## src/rtl/lsu_pkg.sv

```systemverilog
// Shared types and constants for the load/store unit.
// Holds the FSM state encoding, command and writeback-tag constants, and the request entry layout.
// Ports: none (package only).
package lsu_pkg;

  typedef enum logic [1:0] {
    ST_IDLE = 2'd0,
    ST_LO   = 2'd1,
    ST_HI   = 2'd2,
    ST_WB   = 2'd3
  } lsu_state_e;

  localparam logic CMD_LOAD  = 1'b0;
  localparam logic CMD_STORE = 1'b1;

  localparam logic [1:0] TAG_RSA = 2'b00;
  localparam logic [1:0] TAG_RSB = 2'b01;
  localparam logic [1:0] TAG_RMW = 2'b10;

  // Request entry layout, MSB first: {cmd, width, tag, rmw, adr[15:0], st_data[15:0]}
  localparam int REQ_W       = 36;
  localparam int ST_DATA_LSB = 0;
  localparam int ADR_LSB     = 16;
  localparam int RMW_BIT     = 32;
  localparam int TAG_BIT     = 33;
  localparam int WIDTH_BIT   = 34;
  localparam int CMD_BIT     = 35;

  typedef struct packed {
    logic        cmd;
    logic        width;
    logic        tag;
    logic        rmw;
    logic [15:0] adr;
    logic [15:0] st_data;
  } req_t;

  // Writeback tag is {rmw, tag}. An RMW result keeps the station bit in bit 0.
  function automatic logic [1:0] wb_tag(input req_t r);
    logic [1:0] t;
    t = r.tag ? TAG_RSB : TAG_RSA;
    if (r.rmw) t = t | TAG_RMW;
    return t;
  endfunction

endpackage

```

## src/rtl/lsu_req_fifo.sv

```systemverilog
// In-order request buffer: DEPTH x WIDTH circular FIFO with a registered full flag.
// Latency: a push is visible at head one cycle later; head is read combinationally from storage.
// Backpressure: a push is dropped while full is set, even if a pop happens at the same edge.
// Ports: clk, a_rst, push/push_dat (write side), pop (read side), full, empty, head.
module lsu_req_fifo #(
  parameter int DEPTH = 2,
  parameter int WIDTH = 36
) (
  input  logic             clk,
  input  logic             a_rst,
  input  logic             push,
  input  logic [WIDTH-1:0] push_dat,
  input  logic             pop,
  output logic             full,
  output logic             empty,
  output logic [WIDTH-1:0] head
);

  localparam int PW = (DEPTH > 1) ? $clog2(DEPTH) : 1;
  localparam int CW = $clog2(DEPTH) + 1;

  logic [WIDTH-1:0] mem [DEPTH];
  logic [PW-1:0]    wr_ptr;
  logic [PW-1:0]    rd_ptr;
  logic [CW-1:0]    count;
  logic [CW-1:0]    count_d;
  logic             full_q;
  logic             do_push;
  logic             do_pop;

  assign empty   = (count == '0);
  assign full    = full_q;
  assign head    = mem[rd_ptr];
  assign do_push = push & ~full_q;
  assign do_pop  = pop & ~empty;

  always_comb begin
    count_d = count;
    if (do_push && !do_pop)      count_d = count + CW'(1);
    else if (do_pop && !do_push) count_d = count - CW'(1);
  end

  always_ff @(posedge clk or posedge a_rst) begin
    if (a_rst) begin
      wr_ptr <= '0;
      rd_ptr <= '0;
      count  <= '0;
      full_q <= 1'b0;
    end else begin
      if (do_push) wr_ptr <= wr_ptr + PW'(1);
      if (do_pop)  rd_ptr <= rd_ptr + PW'(1);
      count  <= count_d;
      full_q <= (count_d == CW'(DEPTH));
    end
  end

  // Storage needs no reset; occupancy is tracked by count.
  always_ff @(posedge clk) begin
    if (do_push) mem[wr_ptr] <= push_dat;
  end

endmodule

```

## src/rtl/load_store_unit.sv

```systemverilog
// Load/store unit: queues LSU requests and runs each one as one or two byte cycles on an 8-bit bus.
// Latency: a zero-wait byte load accepted at edge E strobes data_wb in the cycle after E+2; words add one cycle.
// Backpressure: lsu_wait (registered FIFO full) refuses requests; mem_rdy low stretches each byte cycle.
// Ports: rq_* request side, lsu_wait, data_out/data_tag/data_wb writeback, mem_* external byte bus.
module load_store_unit
  import lsu_pkg::*;
#(
  parameter int DEPTH = 2
) (
  input  logic        clk,
  input  logic        a_rst,
  input  logic        rq_start,
  input  logic        rq_cmd,
  input  logic        rq_width,
  input  logic        rq_tag,
  input  logic        rq_rmw,
  input  logic [15:0] rq_adr,
  input  logic [15:0] rq_st_data,
  output logic        lsu_wait,
  output logic [15:0] data_out,
  output logic [1:0]  data_tag,
  output logic        data_wb,
  output logic [15:0] mem_adr,
  output logic [7:0]  mem_dout,
  input  logic [7:0]  mem_din,
  output logic        mem_rd,
  output logic        mem_wr,
  input  logic        mem_rdy
);

  logic [REQ_W-1:0] push_vec;
  logic [REQ_W-1:0] head_vec;
  logic             fifo_pop;
  logic             fifo_full;
  logic             fifo_empty;
  req_t             head;

  always_comb begin
    push_vec                        = '0;
    push_vec[CMD_BIT]               = rq_cmd;
    push_vec[WIDTH_BIT]             = rq_width;
    push_vec[TAG_BIT]               = rq_tag;
    push_vec[RMW_BIT]               = rq_rmw;
    push_vec[ADR_LSB +: 16]         = rq_adr;
    push_vec[ST_DATA_LSB +: 16]     = rq_st_data;
  end

  lsu_req_fifo #(.DEPTH(DEPTH), .WIDTH(REQ_W)) u_req_fifo (
    .clk      (clk),
    .a_rst    (a_rst),
    .push     (rq_start),
    .push_dat (push_vec),
    .pop      (fifo_pop),
    .full     (fifo_full),
    .empty    (fifo_empty),
    .head     (head_vec)
  );

  assign lsu_wait = fifo_full;
  assign head     = req_t'(head_vec);

  lsu_state_e  state_q, state_d;
  req_t        wrk_q, wrk_d;
  logic [7:0]  lo_q, lo_d;
  logic        rd_d, wr_d, wb_d, launch;
  logic [15:0] adr_d, out_d;
  logic [7:0]  dout_d;
  logic [1:0]  tag_d;

  always_comb begin
    state_d  = state_q;
    wrk_d    = wrk_q;
    lo_d     = lo_q;
    fifo_pop = 1'b0;
    launch   = 1'b0;
    rd_d     = 1'b0;
    wr_d     = 1'b0;
    adr_d    = mem_adr;
    dout_d   = mem_dout;
    wb_d     = 1'b0;
    out_d    = data_out;
    tag_d    = data_tag;

    case (state_q)
      ST_IDLE: launch = ~fifo_empty;

      ST_LO: begin
        rd_d   = (wrk_q.cmd == CMD_LOAD);
        wr_d   = (wrk_q.cmd == CMD_STORE);
        adr_d  = wrk_q.adr;
        dout_d = wrk_q.st_data[7:0];
        if (mem_rdy) begin
          if (wrk_q.cmd == CMD_LOAD) lo_d = mem_din;
          if (wrk_q.width) begin
            // Strobes stay up; the high byte cycle starts straight away.
            state_d = ST_HI;
            adr_d   = wrk_q.adr + 16'd1;
            dout_d  = wrk_q.st_data[15:8];
          end else if (wrk_q.cmd == CMD_LOAD) begin
            rd_d    = 1'b0;
            state_d = ST_WB;
            wb_d    = 1'b1;
            out_d   = {8'h00, mem_din};
            tag_d   = wb_tag(wrk_q);
          end else begin
            wr_d    = 1'b0;
            state_d = ST_IDLE;
            launch  = ~fifo_empty;
          end
        end
      end

      ST_HI: begin
        rd_d   = (wrk_q.cmd == CMD_LOAD);
        wr_d   = (wrk_q.cmd == CMD_STORE);
        adr_d  = wrk_q.adr + 16'd1;
        dout_d = wrk_q.st_data[15:8];
        if (mem_rdy) begin
          rd_d = 1'b0;
          wr_d = 1'b0;
          if (wrk_q.cmd == CMD_LOAD) begin
            state_d = ST_WB;
            wb_d    = 1'b1;
            out_d   = {mem_din, lo_q};
            tag_d   = wb_tag(wrk_q);
          end else begin
            state_d = ST_IDLE;
            launch  = ~fifo_empty;
          end
        end
      end

      ST_WB: begin
        state_d = ST_IDLE;
        launch  = ~fifo_empty;
      end

      default: state_d = ST_IDLE;
    endcase

    // Pop on the same edge that retires the previous request so IDLE takes no cycle.
    if (launch) begin
      fifo_pop = 1'b1;
      wrk_d    = head;
      state_d  = ST_LO;
      rd_d     = (head.cmd == CMD_LOAD);
      wr_d     = (head.cmd == CMD_STORE);
      adr_d    = head.adr;
      dout_d   = head.st_data[7:0];
    end
  end

  always_ff @(posedge clk or posedge a_rst) begin
    if (a_rst) begin
      state_q  <= ST_IDLE;
      wrk_q    <= '0;
      lo_q     <= '0;
      mem_rd   <= 1'b0;
      mem_wr   <= 1'b0;
      mem_adr  <= '0;
      mem_dout <= '0;
      data_wb  <= 1'b0;
      data_out <= '0;
      data_tag <= '0;
    end else begin
      state_q  <= state_d;
      wrk_q    <= wrk_d;
      lo_q     <= lo_d;
      mem_rd   <= rd_d;
      mem_wr   <= wr_d;
      mem_adr  <= adr_d;
      mem_dout <= dout_d;
      data_wb  <= wb_d;
      data_out <= out_d;
      data_tag <= tag_d;
    end
  end

endmodule
```

## config.mk

```make
export PLATFORM = asap7
export DESIGN_NAME = load_store_unit
export DESIGN_NICKNAME = d
export VERILOG_FILES = /design/src/rtl/lsu_pkg.sv /design/src/rtl/lsu_req_fifo.sv /design/src/rtl/load_store_unit.sv
export SDC_FILE = /design/constraint.sdc
export NUM_CORES = 1
export LEC_CHECK = 0
export ABC_AREA = 1
export BUFFER_PORTS_ARGS = -buffer_cell BUFx2_ASAP7_75t_R
export CAP_MARGIN = 5
export CORE_MARGIN = 1.2
export CORE_UTILIZATION = 47
export CORNER = BC
export CTS_BUF_LIST = BUFx4_ASAP7_75t_R BUFx8_ASAP7_75t_R BUFx16f_ASAP7_75t_R
export DETAILED_ROUTE_END_ITERATION = 16
export PLACE_DENSITY_LB_ADDON = 0.05
export SLEW_MARGIN = 20
export SYNTH_ARGS = -nofsm -noshare
export SYNTH_HDL_FRONTEND = slang
export SYNTH_SLANG_ARGS = --single-unit
```

## constraint.sdc

```tcl
# times in ps, capacitances in fF
create_clock -name clk -period 544 [get_ports clk]
set_clock_uncertainty 5 [all_clocks]
set_input_delay 0 -clock clk [delete_from_list [all_inputs] [get_ports clk]]
set_output_delay 0 -clock clk [all_outputs]
set_load 0.5 [all_outputs]
```

==> flow_metrics.py, run 1 <==
metrics = {
    "placed_design": {
        "gp_congestion": 0.5313,
        "pre_cts_ws_ps": 187.7,
        "dpl.hpwl_um": 1426,
        "portBuffers": 93,
    },
    "sta": {
        "finalSetupViolCount": 0,
        "max_freq_mhz": 2718,
        "post-route-min-period_ps": 367.9,
        "hold_viol_final": 0,
        "slew_violations": 0,
        "worst_slack_ps": 176.1,
        "rsz0062_at_grt": "false",
        "worst_slew_pin_slew_ps": 240.9,
        "relSlewSlack_pct": 24.73,
        "setup-tns-final_ps": 0,
        "finalCritPeriodShare_pct": 67.63,
    },
    "global_routing": {
        "grt_use_total_pct": 8.781,
        "grt_max_degree": 61,
        "grt_pass1_wl_um": 3779,
        "first_global_vias": 7985,
        "grt_overflow": 0,
    },
    "critical_path": {
        "startpoint_type": "flop",
        "critPathCaptureType": "flop",
        "worst-path-max-fanout": 30,
        "crit_type": "flop to flop",
        "rr_worst_depth": 8,
        "arrival_ps": 428,
        "reg2reg_to": "mem_adr[3]",
        "reg2reg_slack_ps": 176,
        "rr_startpoint": "state_q[1]",
        "crit_required_ps": 604,
    },
    "synthesis": {
        "syn_inst": 866,
        "async_flop_share_pct": 57.14,
        "synth_area_leaders": "DFFASRHQNx1 31%, DFFHQNx1 18%, AO21x1 9.8%",
        "yosys_warnings": 1,
        "ys_ff_latch": 168,
        "synth_area_um2": 116.9,
        "synth_top_area_share_pct": 31.14,
        "synth.distinct_cells": 29,
        "synth_ff_type": "DFFASRHQNx1",
        "syn_avg_cell_area_um2": 0.1349,
        "synth_top_cell_by_area": "DFFASRHQNx1",
        "synth-seq-area-share_pct": 49.11,
    },
    "clock_network": {
        "clk_pin_slew_ps": 15,
        "post_cts_resized": 0,
        "cts_made_buffers": 17,
        "cts_tree": "done",
        "cts.sinks": 168,
        "clockBufferDepth": 2,
        "h-tree-depth": 4,
        "postCtsSetupBuffers": 0,
        "root_buffer": "BUFx4",
        "clk_latency_ps": 80,
    },
    "power_and_ir_drop": {
        "power_frac_seq_pct": 32.7,
        "p_leak_uw": 0.08432,
        "ir_drop_mv": 6.140,
        "power_density_nw_per_um2": 19290,
        "pwr-share-comb_pct": 48.6,
        "switching_share_pct": 37.80,
        "power.switching_uw": 1180,
        "intPower_uw": 1942,
        "pwr-share-clk_pct": 18.6,
    },
    "layout": {
        "fillCellCount": 1243,
        "layout.nets": 1421,
        "drive_above_1_share_pct": 41.20,
        "syn_to_final_growth_pct": 38.49,
        "antennaDiodeCount": 0,
    },
    "detailed_routing": {
        "wire_per_inst_um": 1.665,
        "ant_nets": 0,
        "routed_wl_um": 2497,
        "vias_per_cell": 6.111,
        "drt-pass1-iter-count": 4,
        "drt_iter0_drc": 149,
        "vias": 9167,
        "drc_errors": 0,
    },
    "die": {
        "rows": 57,
        "initial_core_util_pct": 48.32,
        "ioPinCount": 94,
        "die_y_um": 18.17,
        "die_x_um": 18.17,
        "die_area_um2": 330.1,
        "coreArea_um2": 241.8,
    },
    "hold_path": {
        "hp-start": "mem_din[3]",
        "whs_endpoint": "data_out[11]",
        "hold_path_depth": 8,
        "hold_class": "primary input to flop",
    },
    "flow_run": {
        "drv_cap": 0,
    },
    "status": {
        "status": "finished clean",
    },
}
-- synth_stat cells (2+ instances only) --
cell type / instances
OAI21x1: 48
NAND2x1: 77
BUFx6f: 3
AOI21x1: 19
DFFASRHQNx1: 96
AOI22x1: 3
OA21x2: 45
OR3x1: 4
NAND3x1: 5
DFFHQNx1: 72
XOR2x2: 6
OA211x2: 2
AND2x2: 35
BUFx3: 6
AND3x1: 52
INVx1: 119
BUFx2: 39
NOR2x2: 3
AO21x1: 131
NOR2x1: 92
-- power by group through the flow --
stage	clock network [uW]	logic (uW)	registers, uW
2_1_floorplan	0	1240	998
3_3_place_gp	0	1380	1030
3_5_place_dp	0	1390	1030
4_1_cts	586	1490	1020
5_1_grt	601	1600	1040
6_report	582	1520	1020
-- cell usage in the layout, fill, tap and decap left out --
cell type / count
BUFx16f: 18
INVx5: 1
NOR2x2: 3
AO21x1: 131
CKINVDCx5p33: 2
AND3x1: 52
OR2x2: 1
NOR2x1: 92
DFFHQNx1: 72
TIEHIx1: 96
XOR2x2: 6
NAND2x2: 2
BUFx6f: 3
AO221x1: 1
AND2x2: 35
XNOR2x2: 1
BUFx2: 433
OR4x1: 1
INVx2: 3
OA211x2: 2
CKINVDCx6p67: 3
DFFASRHQNx1: 96
BUFx3: 6
AOI22x1: 3
OA21x2: 45
INVx6: 3
OAI21x1: 48
AOI21x1: 19
AO32x1: 1
BUFx4: 2
CKINVDCx8: 2
NAND3x1: 5
OR3x1: 4
INVx1: 118
NAND2x1: 76
-- per-stage QoR --
step	hold slack (ps)	total power, uW	area [um2]	instances	utilization, %
3_3_place_gp	13.05	2412	128.2	1128	53.02
3_5_place_dp	13.21	2421	128.2	1128	53.02
2_1_floorplan	-2.081	2242	121.0	961	-
4_1_cts	-45.29	3103	154.3	1397	63.82
5_1_grt	0.03150	3235	161.8	1500	66.92
6_report	0.3051	3122	161.8	1500	66.92
-- worst max-delay path, cell delays in order (launching register included) --
cell	delay, ps
DFFASRHQNx1	63
XOR2x2	41
OAI21x1	20
NAND2x2	58
INVx2	63
BUFx6f	39
NAND2x1	20
AND2x2	18
AOI22x1	8
-- layout make-up --
| cell class | count | area, um2 | share of cell area, % |
|---|---|---|---|
| clock buffers | 20 | 5.978 | 3.694 |
| multi-input cells | 528 | 50.30 | 31.08 |
| inverters | 120 | 5.278 | 3.261 |
| clock inverters | 12 | 2.843 | 1.757 |
| well taps | 114 | 3.324 | 2.054 |
| tie cells | 96 | 4.199 | 2.595 |
| flip-flops and latches | 168 | 57.39 | 35.46 |
| repair buffers | 442 | 32.53 | 20.10 |
-- cells by family after synthesis --
| family | share of synthesized area [%] |
|---|---|
| AOI/OAI and AO/OA | 21.22 |
| xor gates and xnor gates | 0.9607 |
| DFF | 49.11 |
| and+or+nand+nor | 20.81 |
| other | 0.03743 |
| buffers and inverters | 7.860 |
-- timing repair --
item,4_1_cts,5_1_grt
endpoints found under the setup margin,0,0
hold endpoints to repair,172,130
hold buffers,237,103
-- routing by layer --
metal | GRT usage, % | up-vias | wire length [um]
M4 | 2.194 | 63 | 182
M6 | 0 | 0 | 0
M7 | 0 | - | 0
M1 | - | 3679 | -
M2 | 22.10 | 5017 | 1052
M3 | 16.68 | 408 | 1202
M5 | 2.209 | 0 | 60
-- worst max path at each step --
stage,start,to,slack [ps],cells after the start
2_1_floorplan,state_q[0],mem_adr[14],317,9
3_3_place_gp,state_q[1],mem_adr[1],194,7
3_5_place_dp,state_q[1],mem_adr[3],188,7
4_1_cts,state_q[1],mem_adr[1],184,8
5_1_grt,state_q[1],mem_adr[1],163,8
6_report,state_q[1],mem_adr[3],176,8
-- sequential cells by signal, indices dropped and copies added, names as in the netlist --
name / count
data_out: 16
mem_adr: 16
u_req_fifo.mem: 72
u_req_fifo.full: 1
u_req_fifo.rd_ptr: 1
data_tag: 2
mem_wr: 1
wrk_q: 36
u_req_fifo.count: 2
mem_rd: 1
data_wb: 1
u_req_fifo.wr_ptr: 1
lo_q: 8
state_q: 2
mem_dout: 8
No activity file was read; power rests on OpenSTA's default activity.
==> run 2, diff against run 1 <==
--- a/config.mk
+++ b/config.mk
@@ -5,7 +5,7 @@
 export SDC_FILE = /design/constraint.sdc
 export NUM_CORES = 1
 export LEC_CHECK = 0
-export ABC_AREA = 1
+export ABC_AREA = 0
 export BUFFER_PORTS_ARGS = -buffer_cell BUFx2_ASAP7_75t_R
 export CAP_MARGIN = 5
 export CORE_MARGIN = 1.2
==> constraint.sdc (replaced) <==
# times in ps, capacitances in fF
create_clock -name clk -period 320 [get_ports clk]
set_clock_uncertainty 5 [all_clocks]
set_input_delay 0 -clock clk [delete_from_list [all_inputs] [get_ports clk]]
set_output_delay 0 -clock clk [all_outputs]
set_load 0.5 [all_outputs]
==> run 2 against run 1 <==
  * Sequential power rose by 75%
  * Worst hold slack improved by 1.6 ps
  * Clock power rose by 57%
  * Highest routed layer unchanged
  * Power rose by 65%
  * Clock-buffer cell count fell by 2
==> flow_metrics.py, run 2 <==
metrics = {
    "status": {
        "status": "finished clean",
    },
    "power_and_ir_drop": {
        "ir_drop_mv": 10.97,
        "intPower_uw": 3319,
        "pwr-share-clk_pct": 17.7,
        "pwr-share-comb_pct": 47.7,
        "power.switching_uw": 1834,
        "power_frac_seq_pct": 34.6,
        "power_density_nw_per_um2": 32960,
        "switching_share_pct": 35.59,
        "p_leak_uw": 0.08104,
    },
    "clock_network": {
        "cts_made_buffers": 17,
        "clk_pin_slew_ps": 12,
        "postCtsSetupBuffers": 0,
        "clockBufferDepth": 2,
        "root_buffer": "BUFx4",
        "cts_tree": "done",
        "h-tree-depth": 4,
        "cts.sinks": 168,
        "clk_latency_ps": 78,
    },
    "detailed_routing": {
        "vias_per_cell": 6.277,
        "ant_nets": 0,
        "drc_errors": 0,
        "wire_per_inst_um": 1.763,
        "routed_wl_um": 2509,
        "drt-pass1-iter-count": 4,
        "vias": 8932,
        "route.m3.wl_um": 1238,
        "drt_iter0_drc": 222,
        "wl_m2_um": 1040,
        "m4_length_um": 177,
    },
    "critical_path": {
        "reg2reg_slack_ps": 42,
        "crit_family": "simple AND/OR/NAND/NOR gates",
        "crit_buf_inv": 1,
        "slowest_delay_ps": 59,
        "crit_chain": "XOR2x2 -> AO21x1 -> NAND2x1 -> BUFx3 -> OA211x2 -> AOI21x1 -> NAND3x1",
        "cp.depth": 7,
        "reg2reg_to": "mem_adr[13]",
        "crit_slowest_cell": "DFFASRHQNx1",
        "rr_startpoint": "state_q[1]",
        "crit_required_ps": 375,
        "startpoint_type": "flop",
        "crit_type": "flop to flop",
        "critPathCaptureType": "flop",
        "worst-path-max-fanout": 22,
        "rr_worst_depth": 7,
        "arrival_ps": 333,
    },
    "layout": {
        "drive_above_1_share_pct": 45.77,
        "top_register": "u_req_fifo.mem",
        "reg_top3": "u_req_fifo.mem x72, wrk_q x36",
        "layout_common_cells": "443 x BUFx2, 140 x AO21x1, 96 x DFFASRHQNx1, 96 x TIEHIx1, 89 x INVx1",
        "antennaDiodeCount": 0,
        "final_common_cell": "BUFx2",
        "layout.nets": 1346,
        "syn_to_final_growth_pct": 41.40,
        "largest_register_ffs": 72,
    },
    "die": {
        "die_area_um2": 314.6,
        "die_x_um": 17.74,
        "ioPinCount": 94,
        "initial_core_util_pct": 47.85,
        "rows": 56,
        "coreArea_um2": 231.1,
        "die_y_um": 17.74,
    },
    "synthesis": {
        "synth-seq-area-share_pct": 51.90,
        "synth_top_cell_by_area": "DFFASRHQNx1",
        "async_flop_share_pct": 57.14,
        "yosys_warnings": 1,
        "synth_top_area_share_pct": 32.91,
        "synth_area_um2": 110.6,
        "ys_ff_latch": 168,
        "synth.distinct_cells": 33,
        "synth.most_common_cell": "AO21x1",
        "syn_inst": 771,
        "syn_avg_cell_area_um2": 0.1434,
        "synth_area_leaders": "DFFASRHQNx1 33%, DFFHQNx1 19%, AO21x1 11%",
        "synth_common_cells": "140 x AO21x1, 96 x DFFASRHQNx1, 90 x INVx1",
        "synth_ff_type": "DFFASRHQNx1",
    },
    "global_routing": {
        "busiest_layer": "M2",
        "grtUsagem3_pct": 17.81,
        "m4_usage_pct": 2.090,
        "first_global_vias": 7841,
        "use_m2_pct": 22.21,
        "grt_max_degree": 73,
        "grt_use_total_pct": 9.077,
        "grt_pass1_wl_um": 3806,
        "grt_overflow": 0,
    },
    "sta": {
        "relSlewSlack_pct": 25.85,
        "finalCritPeriodShare_pct": 86.80,
        "slew_violations": 0,
        "worst_slack_ps": 42.24,
        "finalSetupViolCount": 0,
        "worst_slew_pin_slew_ps": 237.3,
        "hold_viol_final": 0,
        "setup-tns-final_ps": 0,
        "max_freq_mhz": 3600,
        "rsz0062_at_grt": "false",
        "post-route-min-period_ps": 277.8,
    },
    "flow_run": {
        "drv_cap": 0,
    },
    "hold_path": {
        "hold_class": "primary input to flop",
        "whs_endpoint": "u_req_fifo.mem[0][21]",
        "hold_path_depth": 8,
        "hp-start": "rq_adr[5]",
    },
    "placed_design": {
        "pre_cts_ws_ps": 50.00,
        "gp_congestion": 0.5597,
        "portBuffers": 93,
        "dpl.hpwl_um": 1539,
    },
}
-- run 2: worst min-delay path: cells and delay by family --
kind / cells / cell delay, ps
buffers and inverters: 7 / 82
AOI/OAI and AO/OA: 1 / 14
-- run 2: power groups by stage --
| stage | clock network, uW | logic [uW] | registers (uW) |
|---|---|---|---|
| 3_3_place_gp | 0 | 2160 | 1800 |
| 2_1_floorplan | 0 | 1880 | 1750 |
| 5_1_grt | 946 | 2580 | 1810 |
| 6_report | 912 | 2460 | 1780 |
| 3_5_place_dp | 0 | 2170 | 1800 |
| 4_1_cts | 921 | 2360 | 1780 |
-- run 2: logic make-up after synthesis --
group | count (synthesis) | synth area share [%]
other | 1 | 0.03956
buffers and inverters | 139 | 6.830
AOI/OAI and AO/OA | 253 | 23.51
DFF | 168 | 51.90
and+or+nand+nor | 197 | 15.84
xor gates and xnor gates | 13 | 1.886
-- run 2: stage by stage --
step | instances | instance area (um2) | util [%] | hold WS [ps] | total power, uW
after floorplan | 866 | 114.7 | - | -2.085 | 3631
after global placement | 1041 | 123.0 | 53.25 | 4.866 | 3951
after detailed placement | 1041 | 123.0 | 53.25 | 4.993 | 3971
after CTS | 1290 | 146.7 | 63.47 | -70.60 | 5063
after global routing | 1423 | 156.4 | 67.67 | 0.1868 | 5330
final | 1423 | 156.4 | 67.67 | 1.857 | 5153
-- run 2: worst max path at each step --
stage | start | to | slack (ps)
floorplan | state_q[1] | mem_adr[13] | 85
global placement | state_q[1] | mem_adr[13] | 52
detailed placement | state_q[1] | mem_adr[13] | 50
CTS | state_q[1] | mem_adr[13] | 45
global route | state_q[1] | mem_adr[13] | 32
finish | state_q[1] | mem_adr[13] | 42
-- run 2: what timing repair did --
action | CTS | global route
endpoints found under the hold margin | 211 | 71
hold buffers | 217 | 133
resized for setup | 0 | 0
-- run 2: area by class of cell --
class | count | area, um2
Fill cell | 1177 | 74.71
Sequential cell | 168 | 57.39
Multi-Input combinational cell | 463 | 45.66
Timing Repair Buffer | 460 | 33.96
Clock buffer | 18 | 5.336
Tie cell | 96 | 4.199
Inverter | 92 | 4.082
Tap cell | 112 | 3.266
Clock inverter | 14 | 2.464
-- run 2: per-layer routing --
layer | vias to the layer above | part of all wire (%)
M4 | 72 | 7.1
M2 | 4892 | 41
M5 | 0 | 2.1
M7 | - | 0
M6 | 0 | 0
M3 | 447 | 49
M1 | 3521 | -
==> run 3, diff against run 2 <==
--- a/config.mk
+++ b/config.mk
@@ -14,6 +14,7 @@
 export CTS_BUF_LIST = BUFx4_ASAP7_75t_R BUFx8_ASAP7_75t_R BUFx16f_ASAP7_75t_R
 export DETAILED_ROUTE_END_ITERATION = 16
 export PLACE_DENSITY_LB_ADDON = 0.05
+export SETUP_SLACK_MARGIN = 50.0
 export SLEW_MARGIN = 20
 export SYNTH_ARGS = -nofsm -noshare
 export SYNTH_HDL_FRONTEND = slang
==> run 3 against run 2 <==
  * Core utilization about the same
  * Die area unchanged
  * Critical path depth is 1 lower
  * Combinational power about the same
  * Via count rose by 0.16%
  * Setup slack improved by 15 ps
  * Wire length hardly changed
  * Non-clock buffer count down 1
  * Power is essentially flat
  * Critical endpoint is now wrk_q[10]
  * Maximum frequency rose by 5.8%
==> flow_metrics.py, run 3 (synthesis gave the netlist of run 2 again) <==
metrics = {
    "placed_design": {
        "portBuffers": 93,
        "gp_congestion": 0.5597,
        "place_inst": 1041,
        "dpl.hpwl_um": 1539,
    },
    "critical_path": {
        "crit_required_ps": 376,
        "crit_buf_inv": 2,
        "crit_chain": "XOR2x2 -> AO21x1 -> BUFx3 -> AND2x4 -> BUFx3 -> AO21x1",
        "crit_type": "flop to flop",
        "crit_slowest_cell": "DFFASRHQNx1",
        "worst-path-max-fanout": 18,
        "arrival_ps": 319,
        "critPathCaptureType": "flop",
        "crit_family": "flip-flops",
        "slowest_delay_ps": 59,
        "startpoint_type": "flop",
    },
    "clock_network": {
        "root_buffer": "BUFx4",
        "cts_made_buffers": 17,
        "cts.sinks": 168,
        "clk_latency_ps": 79,
        "postCtsSetupBuffers": 0,
        "clockBufferDepth": 2,
        "clk_pin_slew_ps": 12,
        "cts_tree": "done",
        "h-tree-depth": 4,
    },
    "global_routing": {
        "grt_max_degree": 73,
        "grt_pass1_wl_um": 3805,
        "grt_use_total_pct": 9.066,
        "grt_overflow": 0,
        "first_global_vias": 7853,
    },
    "layout": {
        "antennaDiodeCount": 0,
        "layout_common_cells": "442 x BUFx2, 140 x AO21x1, 96 x DFFASRHQNx1, 96 x TIEHIx1, 89 x INVx1",
        "layout.nets": 1345,
        "largest_register_ffs": 72,
        "top_register": "u_req_fifo.mem",
        "final_common_cell": "BUFx2",
        "drive_above_1_share_pct": 45.80,
        "final-instance-count-excl-fill": 1422,
        "reg_top3": "u_req_fifo.mem x72, wrk_q x36",
        "fillCellCount": 1174,
        "syn_to_final_growth_pct": 41.44,
    },
    "detailed_routing": {
        "drc_errors": 0,
        "drt_iter0_drc": 218,
        "routed_wl_um": 2510,
        "wire_per_inst_um": 1.765,
        "vias": 8946,
        "drt-pass1-iter-count": 4,
        "vias_per_cell": 6.291,
        "ant_nets": 0,
    },
    "die": {
        "die_x_um": 17.74,
        "ioPinCount": 94,
        "coreArea_um2": 231.1,
        "die_area_um2": 314.6,
        "die_y_um": 17.74,
        "rows": 56,
        "initial_core_util_pct": 47.85,
    },
    "sta": {
        "relSlewSlack_pct": 23.01,
        "finalCritPeriodShare_pct": 82.01,
        "hold_viol_final": 0,
        "max_freq_mhz": 3810,
        "slew_violations": 0,
        "rsz0062_at_grt": "false",
        "worst_slew_pin_slew_ps": 246.4,
        "holdWs_ps": 1.826,
        "post-route-min-period_ps": 262.4,
        "setup-tns-final_ps": 0,
        "finalSetupViolCount": 0,
    },
    "status": {
        "status": "finished clean",
    },
    "power_and_ir_drop": {
        "p_leak_uw": 0.08116,
        "power_density_nw_per_um2": 32980,
        "ir_drop_mv": 11.14,
    },
    "flow_run": {
        "drv_cap": 0,
    },
    "hold_path": {
        "hold_class": "primary input to flop",
    },
}
run 3: cell types whose count changed in the layout (fill, tap and decap cells not counted):
cell / previous run / this run
AND2x2: 29 / 28
AND2x4: 0 / 1
BUFx2: 443 / 442
NAND2x1: 44 / 43
NAND2x2: 0 / 1
run 3: area by class of cell:
class	count	area (um2)	area share, %
Sequential cell	168	57.39	36.69
Clock buffer	18	5.336	3.412
Tie cell	96	4.199	2.685
Multi-Input combinational cell	463	45.78	29.27
Timing Repair Buffer	459	33.88	21.66
Clock inverter	14	2.464	1.575
Inverter	92	4.082	2.610
Tap cell	112	3.266	2.088
run 3: final timing paths:
check	startpoint	to	slack, ps	cells past startpoint
worst min register to register	wrk_q[1]	wrk_q[1]	34	1
worst min-delay path	rq_adr[5]	u_req_fifo.mem[0][21]	2	8
worst max register to register	state_q[1]	wrk_q[10]	58	6
min in group asynchronous	a_rst	mem_adr[8]	4	9
worst max-delay path	state_q[1]	wrk_q[10]	58	6
max in group asynchronous	a_rst	mem_dout[5]	231	10
run 3: routing by layer:
layer | wire [um] | up-vias | share of wire, % | GRT usage [%]
M6 | 0 | 0 | 0 | 0
M7 | 0 | - | 0 | 0
M3 | 1240 | 456 | 49 | 17.88
M1 | - | 3519 | - | -
M4 | 167 | 70 | 6.7 | 2.090
M5 | 53 | 0 | 2.1 | 2.329
M2 | 1048 | 4901 | 42 | 22.07
run 3: worst register-to-register path, stage delays in order (launching register included):
cell and delay, ps:
DFFASRHQNx1 59, XOR2x2 48, AO21x1 24, BUFx3 28
AND2x4 29, BUFx3 32, AO21x1 21
run 3: what timing repair did:
item / CTS / global route
hold buffers: 217 / 132
endpoints found under the setup margin: 1 / 16
gates resized for setup: 1 / 1
endpoints found under the hold margin: 213 / 71
run 3: per-stage QoR:
step | total power [uW] | util [%] | area, um2 | worst slack, ps
2_1_floorplan | 3631 | - | 114.7 | 84.56
3_3_place_gp | 3951 | 53.25 | 123.0 | 51.54
3_5_place_dp | 3971 | 53.25 | 123.0 | 50.00
4_1_cts | 5063 | 63.50 | 146.7 | 46.69
5_1_grt | 5330 | 67.69 | 156.4 | 52.49
6_report | 5158 | 67.69 | 156.4 | 57.56
run 3: where the power goes:
part	internal, uW	switching [uW]	leakage, uW
registers	1470	314	0.0223
clock network	528	385	0.00650
logic	1320	1140	0.0524
total	3320	1840	0.0812
